--- src/rtl/stride_pkg.sv ---
// Shared types and elaboration helpers for the stride sequencer: FSM state,
// phase-width function and the word/stride legality check.
package stride_pkg;

    typedef enum logic {
        ST_IDLE = 1'b0,
        ST_SEND = 1'b1
    } state_e;

    function automatic int phase_width(input int stride);
        return (stride > 1) ? $clog2(stride) : 1;
    endfunction

    function automatic bit len_stride_legal(input int len, input int stride);
        return (stride >= 1) && (len >= stride) && ((len % stride) == 0);
    endfunction

    localparam int DEFAULT_LEN    = 8;
    localparam int DEFAULT_STRIDE = 2;
    localparam bit DEFAULT_CFG_LEGAL = len_stride_legal(DEFAULT_LEN, DEFAULT_STRIDE);

endpackage

--- src/rtl/stride_sequencer_if.sv ---
// Word-in / slice-out handshake bundle of the stride sequencer; master is the
// sequencer side, slave is the loader/consumer side.
interface stride_sequencer_if
    import stride_pkg::*;
#(
    parameter int LEN    = DEFAULT_LEN,
    parameter int STRIDE = DEFAULT_STRIDE
);
    localparam int PW = phase_width(STRIDE);

    logic                  in_valid;
    logic                  in_ready;
    logic [LEN-1:0]        in_data;
    logic                  out_valid;
    logic                  out_ready;
    logic [LEN/STRIDE-1:0] out_data;
    logic [PW-1:0]         out_phase;
    logic                  out_last;
    logic                  out_parity;

    modport master (
        input  in_valid, in_data, out_ready,
        output in_ready, out_valid, out_data, out_phase, out_last, out_parity
    );

    modport slave (
        output in_valid, in_data, out_ready,
        input  in_ready, out_valid, out_data, out_phase, out_last, out_parity
    );

endinterface

--- src/rtl/stride_phase_sel.sv ---
// Combinational phase-offset stride selector: slice[i] = word[i*STRIDE + phase].
module stride_phase_sel
    import stride_pkg::*;
#(
    parameter int LEN    = DEFAULT_LEN,
    parameter int STRIDE = DEFAULT_STRIDE,
    parameter int PW     = phase_width(STRIDE)
) (
    input  logic [LEN-1:0]        word,
    input  logic [PW-1:0]         phase,
    output logic [LEN/STRIDE-1:0] slice
);
    localparam int NS = LEN / STRIDE;

    // Row i of the grid holds bits i*STRIDE .. i*STRIDE+STRIDE-1; phase picks the column.
    logic [NS-1:0][STRIDE-1:0] grid;

    assign grid = word;

    always_comb begin
        slice = '0;
        for (int i = 0; i < NS; i++) begin
            slice[i] = grid[i][phase];
        end
    end

endmodule

--- src/rtl/stride_sequencer.sv ---
// Captures one LEN-bit word per handshake and streams its STRIDE phase slices.
// Optional even parity on out_data when STRIDE_SEQ_PARITY_EN is defined.
module stride_sequencer
    import stride_pkg::*;
#(
    parameter int LEN    = DEFAULT_LEN,
    parameter int STRIDE = DEFAULT_STRIDE
) (
    input  logic                      clk,
    input  logic                      rst,
    input  logic                      flush,
    stride_sequencer_if.master        bus,
    output logic                      busy
);
    localparam int PW         = phase_width(STRIDE);
    localparam bit CFG_LEGAL  = len_stride_legal(LEN, STRIDE);
    localparam logic [PW-1:0] LAST_PHASE = PW'(STRIDE - 1);

    if (!CFG_LEGAL) begin : g_cfg_check
        $error("stride_sequencer: LEN must be a nonzero multiple of STRIDE");
    end

    state_e         state_q, state_d;
    logic [PW-1:0]  phase_q, phase_d;
    logic [LEN-1:0] word_q,  word_d;

    logic in_fire;
    logic out_fire;

    // NOTE: sequential state uses non-blocking assignments only, so every
    // register samples pre-edge values regardless of process ordering.
    always_ff @(posedge clk or posedge rst) begin
        if (rst) begin
            state_q <= ST_IDLE;
            phase_q <= '0;
            word_q  <= '0;
        end else begin
            state_q <= state_d;
            phase_q <= phase_d;
            word_q  <= word_d;
        end
    end

    // NOTE: every signal gets a default before any branch, otherwise an
    // unassigned path would infer a latch.
    always_comb begin
        state_d = state_q;
        phase_d = phase_q;
        word_d  = word_q;
        if (flush) begin
            state_d = ST_IDLE;
            phase_d = '0;
        end else begin
            if (out_fire) begin
                if (bus.out_last) begin
                    state_d = ST_IDLE;
                    phase_d = '0;
                end else begin
                    phase_d = phase_q + PW'(1);
                end
            end
            // A new word wins over the finishing word's return to IDLE.
            if (in_fire) begin
                state_d = ST_SEND;
                phase_d = '0;
                word_d  = bus.in_data;
            end
        end
    end

    always_comb begin
        busy          = (state_q == ST_SEND);
        bus.out_valid = (state_q == ST_SEND);
        bus.out_phase = phase_q;
        bus.out_last  = !rst && (phase_q == LAST_PHASE);
        bus.in_ready  = 1'b0;
        if (!rst && !flush) begin
            unique case (state_q)
                ST_IDLE: bus.in_ready = 1'b1;
                ST_SEND: bus.in_ready = bus.out_last && bus.out_ready;
                default: bus.in_ready = 1'b0;
            endcase
        end
        in_fire  = bus.in_valid && bus.in_ready;
        out_fire = bus.out_valid && bus.out_ready;
    end

    stride_phase_sel #(
        .LEN    (LEN),
        .STRIDE (STRIDE),
        .PW     (PW)
    ) u_phase_sel (
        .word  (word_q),
        .phase (phase_q),
        .slice (bus.out_data)
    );

`ifdef STRIDE_SEQ_PARITY_EN
    assign bus.out_parity = ^bus.out_data;
`else
    assign bus.out_parity = 1'b0;
`endif

endmodule

--- src/flat_wrapper.sv ---
// flat-port wrapper written by rule: the top's interface ports become plain ports
module stride_sequencer_flat import stride_pkg::*;
#(
    parameter int LEN    = DEFAULT_LEN,
    parameter int STRIDE = DEFAULT_STRIDE
)
  (clk, rst, flush, busy, bus_in_valid, bus_in_data, bus_out_ready, bus_in_ready, bus_out_valid, bus_out_data, bus_out_phase, bus_out_last, bus_out_parity);
  stride_sequencer_if #(.LEN(LEN), .STRIDE(STRIDE)) bus_i ();
  input  logic clk;
  input  logic rst;
  input  logic flush;
  output logic busy;
  input wire logic [$bits(bus_i.in_valid)-1:0] bus_in_valid;
  input wire logic [$bits(bus_i.in_data)-1:0] bus_in_data;
  input wire logic [$bits(bus_i.out_ready)-1:0] bus_out_ready;
  output wire logic [$bits(bus_i.in_ready)-1:0] bus_in_ready;
  output wire logic [$bits(bus_i.out_valid)-1:0] bus_out_valid;
  output wire logic [$bits(bus_i.out_data)-1:0] bus_out_data;
  output wire logic [$bits(bus_i.out_phase)-1:0] bus_out_phase;
  output wire logic [$bits(bus_i.out_last)-1:0] bus_out_last;
  output wire logic [$bits(bus_i.out_parity)-1:0] bus_out_parity;
  assign bus_i.in_valid = bus_in_valid;
  assign bus_i.in_data = bus_in_data;
  assign bus_i.out_ready = bus_out_ready;
  assign bus_in_ready = bus_i.in_ready;
  assign bus_out_valid = bus_i.out_valid;
  assign bus_out_data = bus_i.out_data;
  assign bus_out_phase = bus_i.out_phase;
  assign bus_out_last = bus_i.out_last;
  assign bus_out_parity = bus_i.out_parity;
  stride_sequencer #(.LEN(LEN), .STRIDE(STRIDE)) u_core (.clk(clk), .rst(rst), .flush(flush), .bus(bus_i), .busy(busy));
endmodule
--- config.mk ---
export PLATFORM = asap7
export DESIGN_NAME = stride_sequencer_flat
export DESIGN_NICKNAME = d
export VERILOG_FILES = /design/src/rtl/stride_pkg.sv /design/src/rtl/stride_sequencer_if.sv /design/src/rtl/stride_phase_sel.sv /design/src/rtl/stride_sequencer.sv /design/src/flat_wrapper.sv
export SDC_FILE = /design/constraint.sdc
export NUM_CORES = 1
export LEC_CHECK = 0
export BUFFER_PORTS_ARGS = -buffer_cell BUFx2_ASAP7_75t_R
export CAP_MARGIN = 20
export CORE_MARGIN = 1.2
export CORE_UTILIZATION = 40
export CORNER = BC
export CTS_CLUSTER_SIZE = 16
export DETAILED_ROUTE_END_ITERATION = 8
export GPL_TIMING_DRIVEN = 0
export PLACE_DENSITY_LB_ADDON = 0.2
export SYNTH_ARGS = -nofsm -noshare
export SYNTH_HDL_FRONTEND = slang
export SYNTH_HIERARCHICAL = 1
export SYNTH_MINIMUM_KEEP_SIZE = 0
export SYNTH_SLANG_ARGS = --single-unit
--- constraint.sdc ---
# times in ps, capacitances in fF
create_clock -name clk -period 190 [get_ports clk]
set_clock_uncertainty 5 [all_clocks]
set_input_delay 28.5 -clock clk [delete_from_list [all_inputs] [get_ports clk]]
set_output_delay 28.5 -clock clk [all_outputs]
set_load 2 [all_outputs]
Word-level counts from Yosys, hierarchy flattened

Cells that the tools add are included.

$add $sub $neg: 1
Order comparisons: 1
Muxes and demuxes: 18
Bitwise gates (word level): 2
Reduce and logical (&&, ||, !) cells: 11

Operators by type and width:

| cell                                                       | count |
|---|---|
| 2-to-1 mux 1 bit                                           | 17 |
| nonzero test 3 bit                                         | 2 |
| logical AND 1 bit                                          | 5 |
| AND reduction 2 bit                                        | 2 |
| zero test 1 bit                                            | 2 |
| less-than comparator 1 x 2 -> 1 bit, second input constant | 1 |
| inverter 1 bit                                             | 2 |
| one-hot mux 1 bit (2 select lines)                         | 1 |
| adder 1 bit, second input constant                         | 1 |

Register bits after elaboration: 10
Input bits: 13
Output and inout port bits: 10
Logic and storage cells: 36

Depth between registers and ports, before layout

Gate-level depths: netlist of the first run.

Depth in word-level cells: 8
Depth in mapped cells: 5
Mapped depth without buffers: 4

Hierarchy

The synthesis of the first run kept the hierarchy.

By module, submodules not included:

| module           | instances | cells an instance | area an instance (um^2) | seq. area each (um^2) |
|---|---|---|---|---|
| stride_sequencer | 1         | 55                | 7.450                   | 3.791 |
| stride_phase_sel | 1         | 9                 | 0.802                   | 0.000 |

Worst setup path after synthesis of the first run

No wires, ideal clock.

Path kind: register to output
Start: register u_core.phase_q (netlist: u_core/bus.out_phase)
End: output bus_in_ready
Arrival: 118.6 ps
Data required time: 156.5 ps
Slack: 37.9 ps
Cell stages (with the launch flop): 5
Buffers on the path: 1
Cells stage by stage: DFFASRHQNx1 > INVx4 > AO21x2 > BUFx6f > AND2x2

Word-level cells in the longest chain between the ends: 4

Ends and longest elaborated chain:

| what                               | RTL line               | text |
|---|---|---|
| start: declaration                 | stride_sequencer.sv:24 | `logic [PW-1:0] phase_q, phase_d;` |
| start signal: assignment           | stride_sequencer.sv:39 | `phase_q <= phase_d;` |
| logical AND 1 bit                  | stride_sequencer.sv:75 | `bus.out_last = !rst && (phase_q == LAST_PHASE);` |
| logical AND 1 bit                  | stride_sequencer.sv:80 | `ST_SEND: bus.in_ready = bus.out_last && bus.out_ready;` |
| one-hot mux 1 bit (2 select lines) | stride_sequencer.sv:78 | `unique case (state_q)` |
| 2-to-1 mux 1 bit                   | stride_sequencer.sv:77 | `if (!rst && !flush) begin` |
| end: declaration                   | flat_wrapper.sv:16     | `output wire logic [$bits(bus_i.in_ready)-1:0] bus_in_ready;` |

Every way passes these cells.

Worst setup path in the final report of the first run

Start: register u_core.phase_q (netlist: u_core/bus.out_phase)
End: output bus_out_data[3]

Word-level cells in the longest chain between the ends: 2

Ends and longest elaborated chain:

| what                                                 | RTL line               | text |
|---|---|---|
| 2-to-1 mux 1 bit (implied by the code) (2 in series) | stride_phase_sel.sv:23 | `slice[i] = grid[i][phase];` |
| end: declaration                                     | flat_wrapper.sv:18     | `output wire logic [$bits(bus_i.out_data)-1:0] bus_out_data;` |

Every way passes these cells. The select of a mux whose other input is x is not followed.

==> impl_metrics.tcl, run 1 <==
set metrics [dict create \
    hold_viol_final 0 \
    cts_max_level 1 \
    finalWirelength_um 156 \
    grt_pass1_wl_um 265 \
    syn_inst 64 \
    grt_usage_pct 4.290 \
    setup.worst_path.start_class "flip-flop" \
    cts_root_buffer "BUFx2" \
    nets 115 \
    drc 0 \
    die_area_um2 48.19 \
    core_area_um2 19.36 \
    cts_sinks 10 \
    power_mw 0.2357 \
    drt_first_pass_iters 2 \
    timing.final.crit_share_pct 96.98 \
    critPathMaxFanout 5 \
    synth_area_leaders "DFFASRHQNx1 (46%), OA21x2 (9.9%), AO21x1 (9.5%), INVx1 (6.9%), AO21x2 (6.2%)" \
    numCtsBuffers 3 \
    clk_pin_slew_ps 14 \
    swShare_pct 30.59 \
    rows 16 \
    rsz0062_at_grt "false" \
    setup_tns_ps 0 \
    clockBufferDepth 2 \
    end_kind "output pin" \
    syn_to_final_growth_pct 39.76 \
    drt_iter0_drc 17 \
    critPathArrivalTime_ps 151 \
    cts_resized 0 \
    fin_crit_ps 184.3 \
    ir_drop_uv 5905 \
    synth_cell_type_count 18 \
    n_antenna_cell 0 \
    fmax_mhz 5427 \
    ys_seq_area_share_pct 45.94 \
    wl_per_cell_um 1.182 \
    pwr-share-seq_pct 39.8 \
    setup_viol 0 \
    cellLeakagePower_nw 5.586 \
    start_util_pct 42.62 \
    worst_pin_slew_ps 62.86 \
    m2_length_um 57 \
    gp_congestion 0.4538 \
    combPwrFrac_pct 40.2 \
    vias 648 \
    wl_m4_um 14 \
    hold_path_class "in -> reg" \
    ioPinCount 23 \
    die_height_um 6.942 \
    hold_buffers 0 \
    clock_latency_ps 29 \
    dpl.hpwl_um 126.8 \
    synth_ff_type "DFFASRHQNx1" \
    p_sw_mw 0.07211 \
    relSlewSlack_pct 80.36 \
    worst-setup-path-type "reg -> out" \
    syn_area_um2 8.252 \
    intPower_mw 0.1636 \
    grt_pass1_vias 673 \
    clockPowerShare_pct 20.0 \
    port_buffers 21 \
    die_w_um 6.942 \
    ant_nets 0 \
    cts_tree "built" \
    synth_top_area_cell "DFFASRHQNx1" \
    synth-seq-cells 10 \
    critPathRequiredTime_ps 157 \
    synth_top_cell_area_share_pct 45.94 \
    synth_warnings 34 \
    slew_viol_final 0 \
    grt.overflow.total 0 \
    synthArstFlopShare_pct 100.0 \
    p_per_area_mw_per_mm2 20440 \
    drv_cap 0 \
    drive_above_1_share_pct 52.00 \
    vias_per_cell 4.909 \
    grt_max_degree 11 \
    wl_m3_um 70 \
    syn_area_per_cell_um2 0.1289 \
    outcome "finished, final reports clean" \
]
-- registers in the layout (all words and copies together), names as in the netlist --
name,flops
u_core/bus.out_phase,1
u_core/word_q,8
u_core/bus.out_valid,1
-- metal layers --
metal / GRT usage [%] / vias up / share of wire [%]
M2: 8.486 / 327 / 37
M5: 2.613 / 0 / 8.3
M4: 1.868 / 17 / 9.0
M7: 0 / - / 0
M6: 0 / 0 / 0
M3: 8.161 / 42 / 45
M1: - / 262 / -
-- cell usage after synthesis, types with 2 or more instances --
library cell	number
BUFx2	2
DFFASRHQNx1	10
AO21x1	9
NOR2x1	2
OA21x2	8
AO21x2	5
AND2x2	5
INVx1	13
-- final cells by class --
type | instances | area, µm²
Buffer | 2 | 0.1458
Clock buffer | 3 | 0.2187
Fill cell | 118 | 7.829
Inverter | 14 | 0.6561
Multi-Input combinational cell | 35 | 3.426
Sequential cell | 10 | 3.791
Tap cell | 32 | 0.9331
Tie cell | 11 | 0.4811
Timing Repair Buffer | 25 | 1.881
-- cell usage in the layout, fill, tap and decap left out --
| master | synthesis | routed |
|---|---|---|
| AND2x4 | 1 | 1 |
| NOR2x1 | 2 | 2 |
| AO21x2 | 5 | 5 |
| AND2x2 | 5 | 5 |
| NAND2x1 | 1 | 1 |
| INVx4 | 1 | 1 |
| OA21x2 | 8 | 8 |
| AO32x1 | 1 | 1 |
| INVx1 | 13 | 13 |
| BUFx3 | 0 | 4 |
| AO21x1 | 9 | 9 |
| TIEHIx1 | 1 | 10 |
| DFFASRHQNx1 | 10 | 10 |
| NAND2x2 | 1 | 1 |
| BUFx2 | 2 | 26 |
| OR3x1 | 1 | 1 |
| AND4x2 | 1 | 1 |
| TIELOx1 | 1 | 1 |
-- worst paths after layout --
check	from	slack [ps]	cells past startpoint	endpoint
max in group asynchronous	rst	156	2	u_core/word_q[2]
min	bus_in_data[6]	8	2	u_core/word_q[6]
min reg2reg	u_core/word_q[1]	51	3	u_core/word_q[1]
min in group asynchronous	rst	10	2	u_core/bus.out_valid
max	u_core/bus.out_phase	6	5	bus_out_data[3]
max reg2reg	u_core/bus.out_phase	23	5	u_core/bus.out_phase
-- power groups by stage --
stage,clock (mW),sequential (mW),combinational (mW)
5_1_grt,0.0501,0.0945,0.101
4_1_cts,0.0476,0.0939,0.0975
3_3_place_gp,0,0.0956,0.0932
2_1_floorplan,0,0.0953,0.0713
3_5_place_dp,0,0.0958,0.0940
6_report,0.0473,0.0938,0.0947
-- timing repair --
action                     4_1_cts  5_1_grt
pin swaps                        1        0
setup buffers                    4        0
setup endpoints to repair        1        1
-- cells by family (layout without fill, tap and decap cells) --
group                  count (synthesis)  after routing  share of synthesized area, %
buffers and inverters                 17             44                         11.48
AO/OA/AOI/OAI                         23             23                         27.03
other                                  2             11                         1.060
AND/OR/NAND/NOR                       12             12                         14.49
flip-flops                            10             10                         45.94
-- metrics by stage --
stage               utilization, %  cells  instance area [µm²]  hold slack (ps)  setup WS (ps)
floorplan                        -     73                8.646            21.60          37.85
global placement             57.38    126                11.11            39.90          22.67
detailed placement           57.38    126                11.11            40.10          22.49
CTS                          60.32    133                11.68            8.021          3.954
global route                 59.56    132                11.53            7.168         0.9225
finish                       59.56    132                11.53            7.828          5.739
-- critical path, cell delays in order (launching register included) --
cell and delay [ps]:
DFFASRHQNx1 50, INVx4 8, BUFx3 16, AND2x2 15
AO21x2 17, BUFx2 15
(Power assumes the default switching activity.)
==> inputs of run 2 (changes only) <==
CAP_MARGIN = 10   (was 20)
CTS_BUF_LIST = BUFx16f_ASAP7_75t_R   (was not set)
GPL_ROUTABILITY_DRIVEN = 1   (was not set)
==> impl_metrics.tcl, run 2 (synthesis results as in run 1) <==
set metrics [dict create \
    outcome "finished, final reports clean" \
    nets 116 \
    hold_viol_final 0 \
    vias 668 \
    final_cell_mix "BUFx2 (23), INVx1 (13), DFFASRHQNx1 (10), TIEHIx1 (10), AO21x1 (9)" \
    cts_sinks 10 \
    grt_pass1_wl_um 271 \
    cts_max_level 1 \
    combPwrFrac_pct 25.9 \
    setup.worst_path.start_class "flip-flop" \
    ioPinCount 23 \
    power_mw 0.3740 \
    drt_first_pass_iters 2 \
    worst_path_max_delay_cell "DFFASRHQNx1" \
    clockBufferDepth 2 \
    wl_per_cell_um 1.241 \
    die_height_um 6.942 \
    worst-setup-path-type "reg -> out" \
    hp-start "bus_in_data[6]" \
    p_per_area_mw_per_mm2 30110 \
    rows 16 \
    r2r-start "u_core/bus.out_phase" \
    relSlewSlack_pct 80.09 \
    end_kind "output pin" \
    clockPowerShare_pct 48.8 \
    worst_pin_slew_ps 63.71 \
    cpPeakStageDelay_ps 48 \
    critPathArrivalTime_ps 149 \
    gp_congestion 0.4538 \
    clock_latency_ps 27 \
    largest_register "u_core/word_q" \
    grt_max_degree 11 \
    clk_pin_slew_ps 6 \
    postPlaceCellArea_um2 11.11 \
    setup_viol 0 \
    timing.final.crit_share_pct 96.15 \
    critPathRequiredTime_ps 157 \
    use_m2_pct 8.486 \
    grt.overflow.total 0 \
    slew_viol_final 0 \
    die_w_um 6.942 \
    cp.buffers_inverters 3 \
    drc 0 \
    grt-busiest-layer "M3" \
    drt_iter0_drc 28 \
    cts_tree "built" \
    critPathMaxFanout 10 \
    setup_tns_ps 0 \
    finalWirelength_um 165 \
    design_area_um2 12.42 \
    worst_slack_ps 7.309 \
    dpl.hpwl_um 126.8 \
    m3_usage_pct 8.808 \
    fmax_mhz 5474 \
    ir_drop_uv 9925 \
    p_sw_mw 0.08577 \
    largest_reg_flops 8 \
    rsz0062_at_grt "false" \
    n_antenna_cell 0 \
    layout_commonest_cell "BUFx2" \
    die_area_um2 48.19 \
    numCtsBuffers 3 \
    dp_slack_ps 22.49 \
    port_buffers 21 \
    pwr-share-seq_pct 25.3 \
    cts_root_buffer "BUFx16f" \
    core_area_um2 19.36 \
    critPathLaunch "u_core/bus.out_phase" \
    grt_usage_pct 4.513 \
    start_util_pct 42.62 \
    drv_cap 0 \
    num-fill-cells 117 \
    hold_path_class "in -> reg" \
    cellLeakagePower_nw 6.652 \
    grt_pass1_vias 654 \
    vias_per_cell 5.023 \
    drive_above_1_share_pct 52.48 \
    swShare_pct 22.93 \
    final_util_pct 64.16 \
    intPower_mw 0.2882 \
    m4_usage_pct 1.868 \
    cp_top_family "flip-flops" \
    syn_to_final_growth_pct 50.54 \
    fin_crit_ps 182.7 \
    ant_nets 0 \
    path_cells "INVx4, AO21x2, BUFx6f, AND2x2, BUFx2" \
]
run 2: cell types whose count changed in the layout (fill, tap and decap cells not counted), sizes merged:
cell / change
BUF: +1
run 2: worst register-to-register path: cells and delay by family, from the launching register on:
kind	cells	stage delay (ps)
simple gates	2	44
compound gates	1	20
flops	1	48
buf+inv	2	23
run 2: through the flow:
step / std cells / hold slack [ps]
floorplan: 73 / 21.60
global placement: 126 / 39.90
detailed placement: 126 / 40.10
CTS: 131 / 11.65
global route: 133 / 11.71
finish: 133 / 11.74
run 2: repair_timing:
action,CTS,global route
endpoints found under the setup margin,1,1
hold buffers,0,0
gates resized for setup,0,0
pin swaps,1,0
setup buffers,2,2
run 2: area by class of cell:
| cell class | count | area (µm²) | area share, % |
|---|---|---|---|
| timing repair buffer | 25 | 1.881 | 15.14 |
| buffer | 3 | 0.2916 | 2.347 |
| tap | 32 | 0.9331 | 7.512 |
| clock buffer | 3 | 0.9623 | 7.746 |
| sequential | 10 | 3.791 | 30.52 |
| inverter | 14 | 0.6561 | 5.282 |
| tie | 11 | 0.4811 | 3.873 |
| multi-input combinational | 35 | 3.426 | 27.58 |
run 2: layer usage:
metal	part of all wire, %	routed length (µm)	vias up
M7	0	0	-
M6	0	0	0
M5	6.7	11	0
M4	7.9	13	15
M3	48	80	40
M2	36	59	349
M1	-	-	264
run 2: final timing paths:
kind / cells past startpoint / to / slack, ps
min in group asynchronous: 2 / u_core/bus.out_phase / 12
max in group asynchronous: 2 / u_core/word_q[7] / 152
setup reg to reg: 5 / u_core/bus.out_phase / 37
hold / removal: 2 / u_core/word_q[6] / 12
hold reg to reg: 3 / u_core/word_q[1] / 51
setup / recovery: 5 / bus_in_ready / 7
run 2: power by group through the flow:
| stage | clock, mW | combinational (mW) | sequential, mW |
|---|---|---|---|
| finish | 0.182 | 0.0970 | 0.0946 |
| floorplan | 0 | 0.0713 | 0.0953 |
| global placement | 0 | 0.0932 | 0.0956 |
| detailed placement | 0 | 0.0940 | 0.0958 |
| CTS | 0.183 | 0.0965 | 0.0947 |
| global route | 0.185 | 0.103 | 0.0954 |
==> inputs of run 3 (changes only) <==
SETUP_SLACK_MARGIN = 10.0   (was not set)
==> impl_metrics.tcl, run 3 (synthesis results as in run 1) <==
set metrics [dict create \
    numCtsBuffers 3 \
    worst_path_max_delay_cell "DFFASRHQNx1" \
    largest_reg_flops 8 \
    setup_tns_ps 0 \
    nets 117 \
    die_w_um 6.942 \
    layout_commonest_cell "BUFx2" \
    dpl.hpwl_um 126.8 \
    end_kind "output pin" \
    finalWirelength_um 166 \
    grt_pass1_wl_um 276 \
    rows 16 \
    p_sw_mw 0.08608 \
    drt_iter0_drc 30 \
    cts_tree "built" \
    swShare_pct 22.83 \
    setup.worst_path.start_class "flip-flop" \
    grt_usage_pct 4.587 \
    n_antenna_cell 0 \
    worst_pin_slew_ps 64.75 \
    fmax_mhz 5650 \
    core_area_um2 19.36 \
    path_cells "INVx4, BUFx6f, AND2x2, AO21x2, BUFx3" \
    clockBufferDepth 2 \
    fin_crit_ps 177.0 \
    drc 0 \
    outcome "finished, final reports clean" \
    ir_drop_uv 10110 \
    pwr-share-seq_pct 25.1 \
    p_per_area_mw_per_mm2 30000 \
    clockPowerShare_pct 48.4 \
    cp_top_family "flip-flops" \
    syn_to_final_growth_pct 52.30 \
    ant_nets 0 \
    critPathArrivalTime_ps 144 \
    hold_path_class "in -> reg" \
    wl_per_cell_um 1.239 \
    largest_register "u_core/word_q" \
    dp_slack_ps 22.49 \
    cts_sinks 10 \
    die_height_um 6.942 \
    ioPinCount 23 \
    drv_cap 0 \
    worst-setup-path-type "reg -> out" \
    cts_root_buffer "BUFx16f" \
    start_util_pct 42.62 \
    clock_latency_ps 27 \
    critPathRequiredTime_ps 157 \
    combPwrFrac_pct 26.5 \
    intPower_mw 0.2909 \
    die_area_um2 48.19 \
    gp_congestion 0.4538 \
    cpPeakStageDelay_ps 48 \
    worst_slack_ps 13.00 \
    vias_per_cell 5.097 \
    grt.overflow.total 0 \
    critPathMaxFanout 5 \
    num-fill-cells 108 \
    rsz0062_at_grt "true" \
    cp.buffers_inverters 3 \
    timing.hold.ws_ps 11.72 \
    hold_viol_final 0 \
    setup_viol 0 \
    timing.final.crit_share_pct 93.16 \
    port_buffers 21 \
    instances_no_fill 134 \
    relSlewSlack_pct 79.76 \
    drt_first_pass_iters 2 \
    cts_max_level 1 \
    grt_max_degree 11 \
    vias 683 \
    drive_above_1_share_pct 52.94 \
    final_cell_mix "BUFx2 (19), INVx1 (13), DFFASRHQNx1 (10), TIEHIx1 (10)" \
    grt_pass1_vias 666 \
    slew_viol_final 0 \
    clk_pin_slew_ps 6 \
    place_inst 126 \
    cellLeakagePower_nw 6.821 \
]
run 3: cell types whose count changed in the layout (fill, tap and decap cells not counted), sizes merged:
cell and delta:
BUF +1
run 3: final timing paths:
check	startpoint	to	slack (ps)	depth (start not counted)
setup / recovery	u_core/bus.out_phase	bus_out_data[3]	13	5
hold / removal	bus_in_data[6]	u_core/word_q[6]	12	2
setup reg to reg	u_core/bus.out_phase	u_core/bus.out_phase	35	5
hold reg to reg	u_core/word_q[1]	u_core/word_q[1]	52	3
max in group asynchronous	rst	u_core/word_q[7]	152	2
min in group asynchronous	rst	u_core/bus.out_phase	12	2
run 3: layer usage:
metal	part of all wire, %	wire (µm)	global-route usage [%]
M2	36	59	8.792
M3	48	80	8.873
M4	8.4	14	1.868
M5	6.6	11	3.049
M6	0	0	0
M7	0	0	0
run 3: through the flow:
step	utilization [%]	power, mW	area [µm²]
after floorplan	-	0.1666	8.646
after global placement	57.38	0.1888	11.11
after global routing	64.91	0.3862	12.57
after CTS	64.61	0.3763	12.51
final	64.91	0.3770	12.57
after detailed placement	57.38	0.1897	11.11
run 3: power by group through the flow:
stage	logic, mW	clock network, mW	registers [mW]
CTS	0.0988	0.183	0.0947
finish	0.100	0.182	0.0946
detailed placement	0.0940	0	0.0958
floorplan	0.0713	0	0.0953
global placement	0.0932	0	0.0956
global route	0.106	0.185	0.0954
run 3: layout make-up:
type / count / area [µm²] / area share (%)
repair buffers: 27 / 2.172 / 17.29
tie cells: 11 / 0.4811 / 3.828
well taps: 32 / 0.9331 / 7.425
inverters: 14 / 0.6561 / 5.220
plain buffers: 2 / 0.1458 / 1.160
clock buffers: 3 / 0.9623 / 7.657
multi-input cells: 35 / 3.426 / 27.26
flip-flops and latches: 10 / 3.791 / 30.16
run 3: timing repair:
action / CTS / global route
setup endpoints to repair: 1 / 4
gates resized for setup: 0 / 6
pin swaps: 1 / 1
setup buffers: 5 / 1
hold buffers: 0 / 0
